`config.mk`:
```
export PLATFORM = ihp-sg13g2
export DESIGN_NAME = wishbone_master_bridge
export DESIGN_NICKNAME = d
export VERILOG_FILES = /design/src/rtl/wishbone_master_bridge_pkg.sv /design/src/rtl/wishbone_master_bridge_wb_timeout_counter.sv /design/src/rtl/wishbone_master_bridge.sv
export SDC_FILE = /design/constraint.sdc
export NUM_CORES = 1
export LEC_CHECK = 0
export CORE_MARGIN = 17
export CORE_UTILIZATION = 65
export DETAILED_ROUTE_END_ITERATION = 8
export DONT_BUFFER_PORTS = 1
export PLACE_DENSITY_LB_ADDON = 0.12
export SETUP_SLACK_MARGIN = 0.05
export SYNTH_ARGS = -nofsm -noshare
export SYNTH_HDL_FRONTEND = slang
export SYNTH_HIERARCHICAL = 1
export SYNTH_SLANG_ARGS = --single-unit
```
`constraint.sdc`:
```
create_clock -name clk -period 6.4 [get_ports clk]
set_clock_uncertainty 0.2 [all_clocks]
set_input_delay 0.64 -clock clk [delete_from_list [all_inputs] [get_ports clk]]
set_output_delay 0.64 -clock clk [all_outputs]
set_load 0.02 [all_outputs]
```
`src/rtl/wishbone_master_bridge_pkg.sv`:
```
`default_nettype none
// ============================================================================
// Module      : wishbone_master_bridge_pkg
// Description : Shared encodings for the memory controller's Wishbone bridge:
//               FSM state codes, the error read pattern, the WB region nibble
//               and the latched request record.
// Revision    : 1.0 - initial release
// ============================================================================
package wishbone_master_bridge_pkg;

  // Bridge FSM state codes
  localparam logic [1:0] ST_IDLE = 2'd0;
  localparam logic [1:0] ST_BUS  = 2'd1;
  localparam logic [1:0] ST_DONE = 2'd2;

  // Read data returned for failed cycles; the memory controller also returns
  // it for unselected sources, so the value must stay in sync with it.
  localparam logic [31:0] ERR_READ_PATTERN = 32'hFFFF_FFFF;

  // Top address nibble that routes a controller request to this bridge
  localparam logic [3:0] WB_REGION_NIBBLE = 4'b0001;

  localparam int unsigned WB_ADDR_WIDTH = 28;
  localparam int unsigned WB_DATA_WIDTH = 32;
  localparam int unsigned WB_SEL_WIDTH  = 4;

  // One request as presented on the Wishbone outputs for a whole bus cycle
  typedef struct packed {
    logic [WB_ADDR_WIDTH-1:0] adr;
    logic [WB_SEL_WIDTH-1:0]  sel;
    logic                     we;
    logic [WB_DATA_WIDTH-1:0] data;
  } wb_req_t;

  // Data handed back on a successful ack: writes return zero, reads the bus
  function automatic logic [WB_DATA_WIDTH-1:0] wb_read_result(
    input logic                     we,
    input logic [WB_DATA_WIDTH-1:0] bus_data
  );
    return we ? '0 : bus_data;
  endfunction

endpackage
`default_nettype wire

```
`src/rtl/wishbone_master_bridge_wb_timeout_counter.sv`:
```
`default_nettype none
// ============================================================================
// Module      : wb_timeout_counter
// Description : Counts cycles spent waiting for a Wishbone response and flags
//               when the last permitted cycle has been reached.
// Revision    : 1.0 - initial release
// ============================================================================
module wb_timeout_counter
  import wishbone_master_bridge_pkg::*;
#(
  parameter int unsigned TIMEOUT_CYCLES = 255,
  parameter int unsigned TIMEOUT_WIDTH  = 16
) (
  input  logic clk,
  input  logic rst,
  input  logic clear_i,
  input  logic enable_i,
  output logic expired_o
);

  // The count seen in the final permitted wait cycle; the counter value is
  // the index of the current bus cycle (0 in the first one).
  localparam logic [TIMEOUT_WIDTH-1:0] LAST_COUNT = TIMEOUT_WIDTH'(TIMEOUT_CYCLES - 1);

  logic [TIMEOUT_WIDTH-1:0] count_q;
  logic [TIMEOUT_WIDTH-1:0] count_d;

  // Next count: clear wins, otherwise advance and saturate at the last value
  always_comb begin
    count_d = count_q;
    if (clear_i) begin
      count_d = '0;
    end else if (enable_i && (count_q != LAST_COUNT)) begin
      count_d = count_q + 1'b1;
    end
  end

  // Counter register
  always_ff @(posedge clk or posedge rst) begin
    if (rst) begin
      count_q <= '0;
    end else begin
      count_q <= count_d;
    end
  end

  assign expired_o = (count_q == LAST_COUNT);

endmodule
`default_nettype wire

```
`src/rtl/wishbone_master_bridge.sv`:
```
`default_nettype none
// ============================================================================
// Module      : wishbone_master_bridge
// Description : Responder for the memory controller's enable/busy request
//               port and initiator of Wishbone classic single cycles. Each
//               request becomes one bus cycle, bounded by an ack timeout, and
//               completes with a one-cycle not-busy pulse.
// Revision    : 1.0 - initial release
// ============================================================================
module wishbone_master_bridge
  import wishbone_master_bridge_pkg::*;
#(
  parameter int unsigned TIMEOUT_CYCLES = 255,
  parameter int unsigned TIMEOUT_WIDTH  = 16
) (
  input  logic        clk,
  input  logic        rst,
  // Memory controller request port
  input  logic [27:0] wbAddress,
  input  logic [3:0]  wbByteSelect,
  input  logic        wbEnable,
  input  logic        wbWriteEnable,
  input  logic [31:0] wbDataWrite,
  output logic [31:0] wbDataRead,
  output logic        wbBusy,
  output logic        wbError,
  // Wishbone classic master
  output logic        wb_cyc_o,
  output logic        wb_stb_o,
  output logic        wb_we_o,
  output logic [3:0]  wb_sel_o,
  output logic [27:0] wb_adr_o,
  output logic [31:0] wb_data_o,
  input  logic [31:0] wb_data_i,
  input  logic        wb_ack_i,
  input  logic        wb_err_i
);

  logic [1:0]  state_q, state_d;
  wb_req_t     req_q, req_d;
  logic        cyc_q, cyc_d;
  logic        busy_q, busy_d;
  logic        err_q, err_d;
  logic [31:0] rdata_q, rdata_d;

  logic        tmo_clear;
  logic        tmo_enable;
  logic        tmo_expired;
  logic        bus_fail;

  // The counter sits at zero while idle so the first bus cycle sees count 0
  assign tmo_clear  = (state_q == ST_IDLE);
  assign tmo_enable = (state_q == ST_BUS);

  wb_timeout_counter #(
    .TIMEOUT_CYCLES (TIMEOUT_CYCLES),
    .TIMEOUT_WIDTH  (TIMEOUT_WIDTH)
  ) u_timeout (
    .clk       (clk),
    .rst       (rst),
    .clear_i   (tmo_clear),
    .enable_i  (tmo_enable),
    .expired_o (tmo_expired)
  );

  // err beats ack; a timeout only counts when the slave gave no answer
  assign bus_fail = wb_err_i || (!wb_ack_i && tmo_expired);

  // Next-state and next-output logic; every output is a register
  always_comb begin
    state_d = state_q;
    req_d   = req_q;
    cyc_d   = cyc_q;
    busy_d  = busy_q;
    err_d   = err_q;
    rdata_d = rdata_q;
    case (state_q)
      ST_IDLE: begin
        busy_d = 1'b1;
        cyc_d  = 1'b0;
        if (wbEnable) begin
          req_d = '{adr:  wbAddress,
                    sel:  wbByteSelect,
                    we:   wbWriteEnable,
                    data: wbDataWrite};
          cyc_d   = 1'b1;
          state_d = ST_BUS;
        end
      end
      ST_BUS: begin
        // Request fields stay frozen in req_q for the whole cycle
        if (bus_fail) begin
          rdata_d = ERR_READ_PATTERN;
          err_d   = 1'b1;
          busy_d  = 1'b0;
          cyc_d   = 1'b0;
          state_d = ST_DONE;
        end else if (wb_ack_i) begin
          rdata_d = wb_read_result(req_q.we, wb_data_i);
          err_d   = 1'b0;
          busy_d  = 1'b0;
          cyc_d   = 1'b0;
          state_d = ST_DONE;
        end
      end
      ST_DONE: begin
        // Completion lasts exactly one cycle; enable is not sampled here,
        // which guarantees an idle cycle between bus cycles.
        busy_d  = 1'b1;
        err_d   = 1'b0;
        rdata_d = ERR_READ_PATTERN;
        state_d = ST_IDLE;
      end
      default: begin
        busy_d  = 1'b1;
        err_d   = 1'b0;
        cyc_d   = 1'b0;
        rdata_d = ERR_READ_PATTERN;
        state_d = ST_IDLE;
      end
    endcase
  end

  // State and output registers; reset drops the bus cycle immediately
  always_ff @(posedge clk or posedge rst) begin
    if (rst) begin
      state_q <= ST_IDLE;
      req_q   <= '0;
      cyc_q   <= 1'b0;
      busy_q  <= 1'b1;
      err_q   <= 1'b0;
      rdata_q <= ERR_READ_PATTERN;
    end else begin
      state_q <= state_d;
      req_q   <= req_d;
      cyc_q   <= cyc_d;
      busy_q  <= busy_d;
      err_q   <= err_d;
      rdata_q <= rdata_d;
    end
  end

  assign wb_cyc_o   = cyc_q;
  assign wb_stb_o   = cyc_q;
  assign wb_we_o    = req_q.we;
  assign wb_sel_o   = req_q.sel;
  assign wb_adr_o   = req_q.adr;
  assign wb_data_o  = req_q.data;

  assign wbBusy     = busy_q;
  assign wbError    = err_q;
  assign wbDataRead = rdata_q;

endmodule
`default_nettype wire

```
==> impl_metrics.ini, run 1 <==
[outcome]
status = finished, violations left
violations = max-fanout violations

[layout]
layout_common_cells = dfrbpq_1, mux2_1, inv_1, buf_1, nor3_1
diodes = 0
fin_util = 0.732
filler_cell_count = 581
final_nets = 600
mostFrequentLayoutCell = dfrbpq_1
layout-drive-gt1-share = 0.105
area_delta_synth_final_pct = 9.84
final_area_um2 = 10200

[floorplanning]
nWellTaps = 0
die-area_um2 = 23700
die_y_um = 154
pin_count = 203
design.core.area_um2 = 14000
die_w_um = 154
start_util = 0.666
num_rows = 31

[worst_setup_path]
crit_family = simple AND/OR/NAND/NOR gates
crit_top_cell = buf_1
startpoint_type = register
path_cells = nand4_1 > nor4_1 > and3_1 > or3_1 > a21oi_2 > buf_1 > buf_1 > a21o_1
rrSetupSlack_ps = 4280
crit_buf_inv = 2
worst_ep_arrival_time_ps = 2220
regToRegStartpoint = u_timeout/count_q[4]
crit_required_ps = 6500
critPathKind = register to register
ff2ff_path_depth = 8
max_stage_delay_ps = 400
end_kind = register
cpMaxStageDelayCell = nand4_1
rr_endpoint = wbDataRead[23]
cp_max_fo = 8

[worst_hold_path]
hold_path_end = wbDataRead[13]
hold_class = register to register
hold_depth = 1
hp-start = wbDataRead[13]

[timing]
min_period_over_period = 0.331
relSlewSlack = 0.828
timing.final.ws_setup_ps = 4280
tightest_slew_ps = 431
setup_viol = 0
drv_fanout = 1
grt_setup_unrepaired = no
timing.fmax_mhz = 472
finalMaxSlewViolations = 0
fin_crit_ps = 2120
hold_viol = 0
tns_ps = 0

[global_route]
gr-total-overflow = 0
grt_pass1_wl_um = 26500
metal3_usage = 0.168
grt_use_total = 0.101
grt_max_degree = 17
grt_pass1_vias = 3522
use_metal4 = 0
antenna_found_initial = 0
busiest_layer = Metal2
gr-usage-metal2 = 0.243

[placement]
pre_cts_slack_ps = 4040
post-dp-hpwl_um = 13800
dpl_cell_area_um2 = 9340
portBuffers = 0
gp_congestion = 0.573

[synthesis]
synth_nets = 528
synth_area_leaders = dfrbpq_1, mux2_1, a21o_1
synth_warnings = 4
syn_area_per_cell_um2 = 21.9
netlist.area_leader.share = 0.619
yosysSeqAreaShare = 0.619
syn_inst = 426
syn_area_um2 = 9330
synth_top_area_cell = dfrbpq_1
synth_cell_types = 28
synth.ff_latch_count = 118

[cts]
clk_pin_slew_ps = 40
cts_max_level = 5
hold_buffers = 0
cts-buffers-inserted = 49
clk_latency_ps = 420
cts_resized = 0
cts_sinks = 118
clock_path_buffers = 3
cts_tree = done
post-cts-setup-buffers = 0
root_buffer = buf_4

[route]
drc = 0
vias = 3254
ant_nets = 0
first_pass_iters = 4
vias_per_cell = 6.43
wl_per_cell_um = 34.8
drt_wl_total_um = 17600
dr.first_iter.drc_count = 144

[job]
maxCapViolations = 0

[power]
finalPower_mw = 2.33
power_density_nw_per_um2 = 228
power_leakage_nw = 304
vdd_ir_drop_max_mv = 4.52
==> cell families after synthesis <==
| group | count (synthesis) | synth area share |
|---|---|---|
| DFF | 118 | 0.619 |
| and+or+nand+nor | 118 | 0.116 |
| buffers and inverters | 70 | 0.0616 |
| muxes | 66 | 0.128 |
| AOI/OAI and AO/OA | 40 | 0.0525 |
| xor gates and xnor gates | 14 | 0.0218 |
==> how the worst max path moves through the flow <==
stage	start	end	slack (ps)	cells after the start
2_1_floorplan	rst	state_q[0]	3600	1
6_report	u_timeout/count_q[4]	wbDataRead[23]	4280	8
5_1_grt	u_timeout/count_q[4]	wbDataRead[23]	4050	8
3_5_place_dp	wbEnable	wb_data_o[9]	4040	7
3_3_place_gp	wbEnable	wb_data_o[12]	4120	7
4_1_cts	u_timeout/count_q[4]	wbDataRead[23]	4280	8
==> synth_stat cells <==
library cell,number
buf_4,2
nor4_1,9
nor4_2,1
buf_1,9
xnor2_1,12
xor2_1,2
nand2_2,1
nand2b_1,2
nand3_1,4
dfrbpq_1,118
a21oi_2,1
o21ai_1,4
a221oi_1,1
nor3_1,36
nor2_2,1
nor2b_1,34
or3_1,1
a21oi_1,2
nand2_1,5
nand3b_1,2
inv_1,43
nor2_1,17
buf_2,9
nand4_1,4
a21o_1,32
and3_1,1
buf_8,7
mux2_1,66
==> state kept, by name (all words and copies together), names as in the netlist <==
name / flops
state_q: 2
u_timeout/count_q: 16
wbBusy: 1
wbDataRead: 32
wbError: 1
wb_adr_o: 28
wb_cyc_o: 1
wb_data_o: 32
wb_sel_o: 4
wb_we_o: 1
==> cell type report <==
class / instances / area [um^2] / share of cell area
Clock buffer: 49 / 856 / 0.0836
Clock inverter: 10 / 54.4 / 0.00531
Inverter: 43 / 234 / 0.0228
Multi-Input combinational cell: 238 / 2980 / 0.290
Sequential cell: 118 / 5780 / 0.564
Timing Repair Buffer: 48 / 348 / 0.0340
==> worst register-to-register path, stage by stage, from the launching register on <==
cell,delay (ps)
dfrbpq_1,220
nand4_1,400
nor4_1,220
and3_1,220
or3_1,140
a21oi_2,120
buf_1,170
buf_1,170
a21o_1,150
==> layer usage <==
metal | wire (um) | vias up | part of all wire
Metal1 | - | 1679 | -
Metal2 | 9260 | 1560 | 0.53
Metal3 | 8270 | 15 | 0.47
Metal4 | 66 | 0 | 0.0037
Metal5 | 0 | - | 0
==> through the flow <==
step           hold slack [ps]  cells
2_1_floorplan             91.2    426
3_3_place_gp              99.2    447
3_5_place_dp               102    447
4_1_cts                    113    506
5_1_grt                    105    506
6_report                   110    506
==> report_power, final <==
group	internal, mW	switching, mW
Combinational	0.137	0.145
Sequential	1.27	0.188
Clock	0.375	0.219
Total	1.78	0.552
(Power assumes the default switching activity.)
==> run 2, diff against run 1 <==
--- a/config.mk
+++ b/config.mk
@@ -6,7 +6,7 @@
 export NUM_CORES = 1
 export LEC_CHECK = 0
 export CORE_MARGIN = 17
-export CORE_UTILIZATION = 65
+export CORE_UTILIZATION = 61
 export DETAILED_ROUTE_END_ITERATION = 8
 export DONT_BUFFER_PORTS = 1
 export PLACE_DENSITY_LB_ADDON = 0.12
==> constraint.sdc (replaced) <==
create_clock -name clk -period 2.03 [get_ports clk]
set_clock_uncertainty 0.2 [all_clocks]
set_input_delay 0.203 -clock clk [delete_from_list [all_inputs] [get_ports clk]]
set_output_delay 0.203 -clock clk [all_outputs]
set_load 0.02 [all_outputs]
==> run 2 against run 1 <==
The flow still finishes with violations (max-fanout violations). Power increased to 3.3 times the previous value. Hold slack worse by 35 ps. Register-to-register slack worse by 4000 ps. Worst setup slack got worse by 4000 ps. Combinational power increased to 3.9 times the previous value. Cell count is 24% higher. Wire length increased by 22%. Sequential share of layout area down 8.5 points. Critical path depth is 1 lower. Largest power group unchanged. Highest routed layer is now Metal5.
==> impl_metrics.ini, run 2 (synthesized netlist as in run 1, its figures left out) <==
[layout]
layout_common_cells = dfrbpq_1, dlygate4sd3_1, mux2_1, buf_1, inv_1
mostFrequentLayoutCell = dfrbpq_1
area_delta_synth_final_pct = 29.5
layout-drive-gt1-share = 0.0896
final_area_um2 = 12100
final_nets = 719
diodes = 0

[outcome]
violations = max-fanout violations
status = finished, violations left

[job]
maxCapViolations = 0

[worst_setup_path]
crit_buf_inv = 1
worst_ep_arrival_time_ps = 1810
rrSetupSlack_ps = 320
regToRegStartpoint = u_timeout/count_q[2]
path_cells = nand2_1 > nor4_1 > and3_1 > nor3_1 > dlygate4sd3_1 > nand3_1 > o21ai_1
ff2ff_path_depth = 7
crit_required_ps = 2130
critPathKind = register to register
startpoint_type = register
end_kind = register
crit_family = simple AND/OR/NAND/NOR gates
cpMaxStageDelayCell = dlygate4sd3_1
cp_max_fo = 6
rr_endpoint = wb_cyc_o
max_stage_delay_ps = 420
crit_cells = 7

[power]
vdd_ir_drop_max_mv = 10.3
power_leakage_nw = 294
power_density_nw_per_um2 = 631
finalPower_mw = 7.62

[cts]
cts_max_level = 5
clk_pin_slew_ps = 30
root_buffer = buf_4
clock_path_buffers = 3
cts_resized = 0
clk_latency_ps = 420
cts_tree = done
cts_sinks = 118
cts-buffers-inserted = 49

[global_route]
grt_max_degree = 17
grt_pass1_wl_um = 31500
gr-total-overflow = 0
antenna_found_initial = 0
grt_use_total = 0.115
grt_pass1_vias = 4030

[timing]
setup_viol = 0
min_period_over_period = 0.843
fin_crit_ps = 1710
tns_ps = 0
finalMaxSlewViolations = 0
grt_setup_unrepaired = no
hold_viol = 0
relSlewSlack = 0.873
timing.fmax_mhz = 585
tightest_slew_ps = 319
drv_fanout = 1

[floorplanning]
num_rows = 32
die_w_um = 158
design.core.area_um2 = 14900
start_util = 0.625
pin_count = 203
nWellTaps = 0
die-area_um2 = 24900
die_y_um = 158

[placement]
post-dp-hpwl_um = 13900
portBuffers = 0
dpl_cell_area_um2 = 9440
gp_congestion = 0.587

[route]
drc = 0
vias = 3865
dr.first_iter.drc_count = 281
drt_wl_total_um = 21400
first_pass_iters = 4
vias_per_cell = 6.18
wl_metal2_um = 12000
wl_metal3_um = 9000
ant_nets = 0
wl_metal4_um = 410
wl_per_cell_um = 34.3

[worst_hold_path]
hold_depth = 2
hp-start = wbDataWrite[7]
hold_class = input pin to register
hold_path_end = wb_data_o[7]
## run 2: changes by cell type in the layout (fill, tap and decap cells not counted)
cell / change
dlygate4sd3_1: +106
buf_1: +11
inv_1: -1
inv_2: +1
buf_2: +2
## run 2: area by class of cell
cell class / count / area (um^2)
clock inverter: 10 / 54.4
fill: 487 / 2840
timing repair buffer: 167 / 2180
multi-input combinational: 238 / 2980
inverter: 43 / 236
clock buffer: 49 / 856
sequential: 118 / 5780
## run 2: power by group
part / total (mW) / switching (mW) / internal (mW)
clock: 1.90 / 0.721 / 1.18
combinational: 1.11 / 0.532 / 0.580
sequential: 4.60 / 0.605 / 4.00
total: 7.62 / 1.86 / 5.76
## run 2: metrics by stage
stage	cells	hold slack, ps	utilization	worst slack, ps
after floorplan	426	91.2	-	527
after CTS	624	-140	0.808	333
after global placement	460	99.3	0.633	409
after global routing	625	29.4	0.810	179
after detailed placement	460	102	0.633	350
final	625	75.8	0.810	320
## run 2: per-layer routing
layer	share of wire	up-vias	track usage
Metal1	-	1919	-
Metal2	0.56	1866	0.309
Metal3	0.42	78	0.167
Metal4	0.019	2	0
Metal5	0.000047	-	0
## run 2: how the worst max path moves through the flow
stage	startpoint	end	slack [ps]
after detailed placement	u_timeout/count_q[2]	wbDataRead[27]	350
after global routing	u_timeout/count_q[3]	wb_cyc_o	180
after CTS	u_timeout/count_q[2]	wbDataRead[27]	330
after global placement	u_timeout/count_q[2]	wbDataRead[26]	410
after floorplan	rst	state_q[0]	530
final	u_timeout/count_q[2]	wb_cyc_o	320
## run 2: timing repair
action	CTS	global route
endpoints found under the setup margin	0	0
hold buffers	105	1
setup buffers	0	0
hold endpoints to repair	123	1
==> run 3, diff against run 2 <==
--- a/config.mk
+++ b/config.mk
@@ -6,7 +6,7 @@
 export NUM_CORES = 1
 export LEC_CHECK = 0
 export CORE_MARGIN = 17
-export CORE_UTILIZATION = 61
+export CORE_UTILIZATION = 55
 export DETAILED_ROUTE_END_ITERATION = 8
 export DONT_BUFFER_PORTS = 1
 export PLACE_DENSITY_LB_ADDON = 0.12
==> constraint.sdc (replaced) <==
create_clock -name clk -period 1.4 [get_ports clk]
set_clock_uncertainty 0.2 [all_clocks]
set_input_delay 0.14 -clock clk [delete_from_list [all_inputs] [get_ports clk]]
set_output_delay 0.14 -clock clk [all_outputs]
set_load 0.02 [all_outputs]
==> run 3 against run 2 <==
The run ends with negative hold slack, max-fanout violations, negative setup slack unresolved. Die area up 8.5%. Wire length up 10%. Clock-buffer cell count unchanged. Register-to-register slack worse by 330 ps. Clock power up 47%. Largest power group unchanged. Sequential share of layout area down 3.0 points. First-iteration DRC count down 4.3%. Combinational power up 59%. Critical endpoint is now wbDataRead[21].
==> impl_metrics.ini, run 3 (synthesized netlist as in run 1, its figures left out) <==
[layout]
final_nets = 767
filler_cell_count = 548
diodes = 0
final-seq-area_um2 = 5780
area_delta_synth_final_pct = 38.1
layout_common_cells = dlygate4sd3_1, dfrbpq_1, mux2_1, buf_1, inv_1
layout-drive-gt1-share = 0.125
mostFrequentLayoutCell = dlygate4sd3_1
multiInputGateArea_um2 = 3070

[placement]
gp_congestion = 0.557
portBuffers = 0
pre_cts_slack_ps = -52.4
post-dp-hpwl_um = 14200

[cts]
clk_pin_slew_ps = 40
cts-buffers-inserted = 49
clock_path_buffers = 3
cts_sinks = 118
root_buffer = buf_4
clk_latency_ps = 420
cts_max_level = 5
cts_tree = done

[floorplanning]
pin_count = 203
num_rows = 33
die_y_um = 164
die-area_um2 = 27000
start_util = 0.577
die_w_um = 164
design.core.area_um2 = 16200
nWellTaps = 0

[worst_hold_path]
hp-start = wb_err_i
hold_class = input pin to register
hold_depth = 3
hold_path_end = wb_cyc_o

[worst_setup_path]
crit_required_ps = 1510
rr_endpoint = wbDataRead[21]
regToRegStartpoint = u_timeout/count_q[7]
end_kind = register
cp_max_fo = 8
rrSetupSlack_ps = -9
worst_ep_arrival_time_ps = 1520
ff2ff_path_depth = 8
critPathKind = register to register
startpoint_type = register

[timing]
fin_crit_ps = 1410
holdWs_ps = -313
hold_viol = 34
tns_ps = -62.8
setup_viol = 12
timing.fmax_mhz = 710
drv_fanout = 1
min_period_over_period = 1.01
finalMaxSlewViolations = 0
timing.final.ws_setup_ps = -9.41
tightest_slew_ps = 252
grt_setup_unrepaired = yes
relSlewSlack = 0.899

[route]
first_pass_iters = 5
dr.first_iter.drc_count = 269
vias_per_cell = 6.12
vias = 4120
ant_nets = 0
drc = 0
drt_wl_total_um = 23700
wl_per_cell_um = 35.2

[power]
vdd_ir_drop_max_mv = 11.4
power_leakage_nw = 334
power_density_nw_per_um2 = 870
finalPower_mw = 11.2

[global_route]
gr-total-overflow = 0
grt_use_total = 0.108
antenna_found_initial = 0
grt_pass1_vias = 4258
grt_max_degree = 17
grt_pass1_wl_um = 32100

[outcome]
violations = negative hold slack, max-fanout violations, negative setup slack
status = finished, violations left

[job]
maxCapViolations = 0
[run 3: worst max path at each step]
stage                               startpoint             end  slack [ps]
after floorplan           u_timeout/count_q[6]   wbDataRead[0]           7
after global placement    u_timeout/count_q[6]   wbDataRead[6]           2
after detailed placement  u_timeout/count_q[7]   wbDataRead[6]         -50
after CTS                 u_timeout/count_q[6]   wbDataRead[0]         -40
after global routing      u_timeout/count_q[7]  wbDataRead[12]        -110
final                     u_timeout/count_q[7]  wbDataRead[21]          -9
[run 3: cell type report]
class                           count  share of cell area
Clock buffer                       49              0.0664
Clock inverter                     10             0.00422
Inverter                           43              0.0187
Multi-Input combinational cell    238               0.238
Sequential cell                   118               0.449
Timing Repair Buffer              215               0.224
[run 3: worst max-delay path: stages (launching register included)]
cell and delay (ps):
dfrbpq_1 190, nand4_1 170, nor4_2 120, and3_1 150
or3_1 110, a21oi_2 70, buf_8 100, buf_8 80
a21o_1 110
[run 3: what timing repair did]
action	in CTS	in global routing
resized for setup	1	12
hold buffers	108	24
cloned	0	0
setup buffers	2	3
setup endpoints to repair	32	46
hold endpoints to repair	153	61
pin swaps	2	4
[run 3: per-layer routing]
layer	share of wire	GRT usage	wire length, um	up-vias
Metal1	-	-	-	2014
Metal4	0.023	0.00136	555	6
Metal5	0.00076	0	18	-
Metal2	0.58	0.284	13800	2009
Metal3	0.39	0.161	9250	91
[run 3: where the power goes]
group	internal (mW)	switching, mW
Combinational	0.940	0.820
Sequential	5.80	0.873
Clock	1.72	1.07
Total	8.45	2.77
[run 3: per-stage QoR]
step | area, um^2 | instances | util
after floorplan | 9360 | 426 | -
after global placement | 9650 | 477 | 0.597
after detailed placement | 9650 | 477 | 0.597
after CTS | 12400 | 646 | 0.764
after global routing | 12900 | 673 | 0.797
final | 12900 | 673 | 0.797
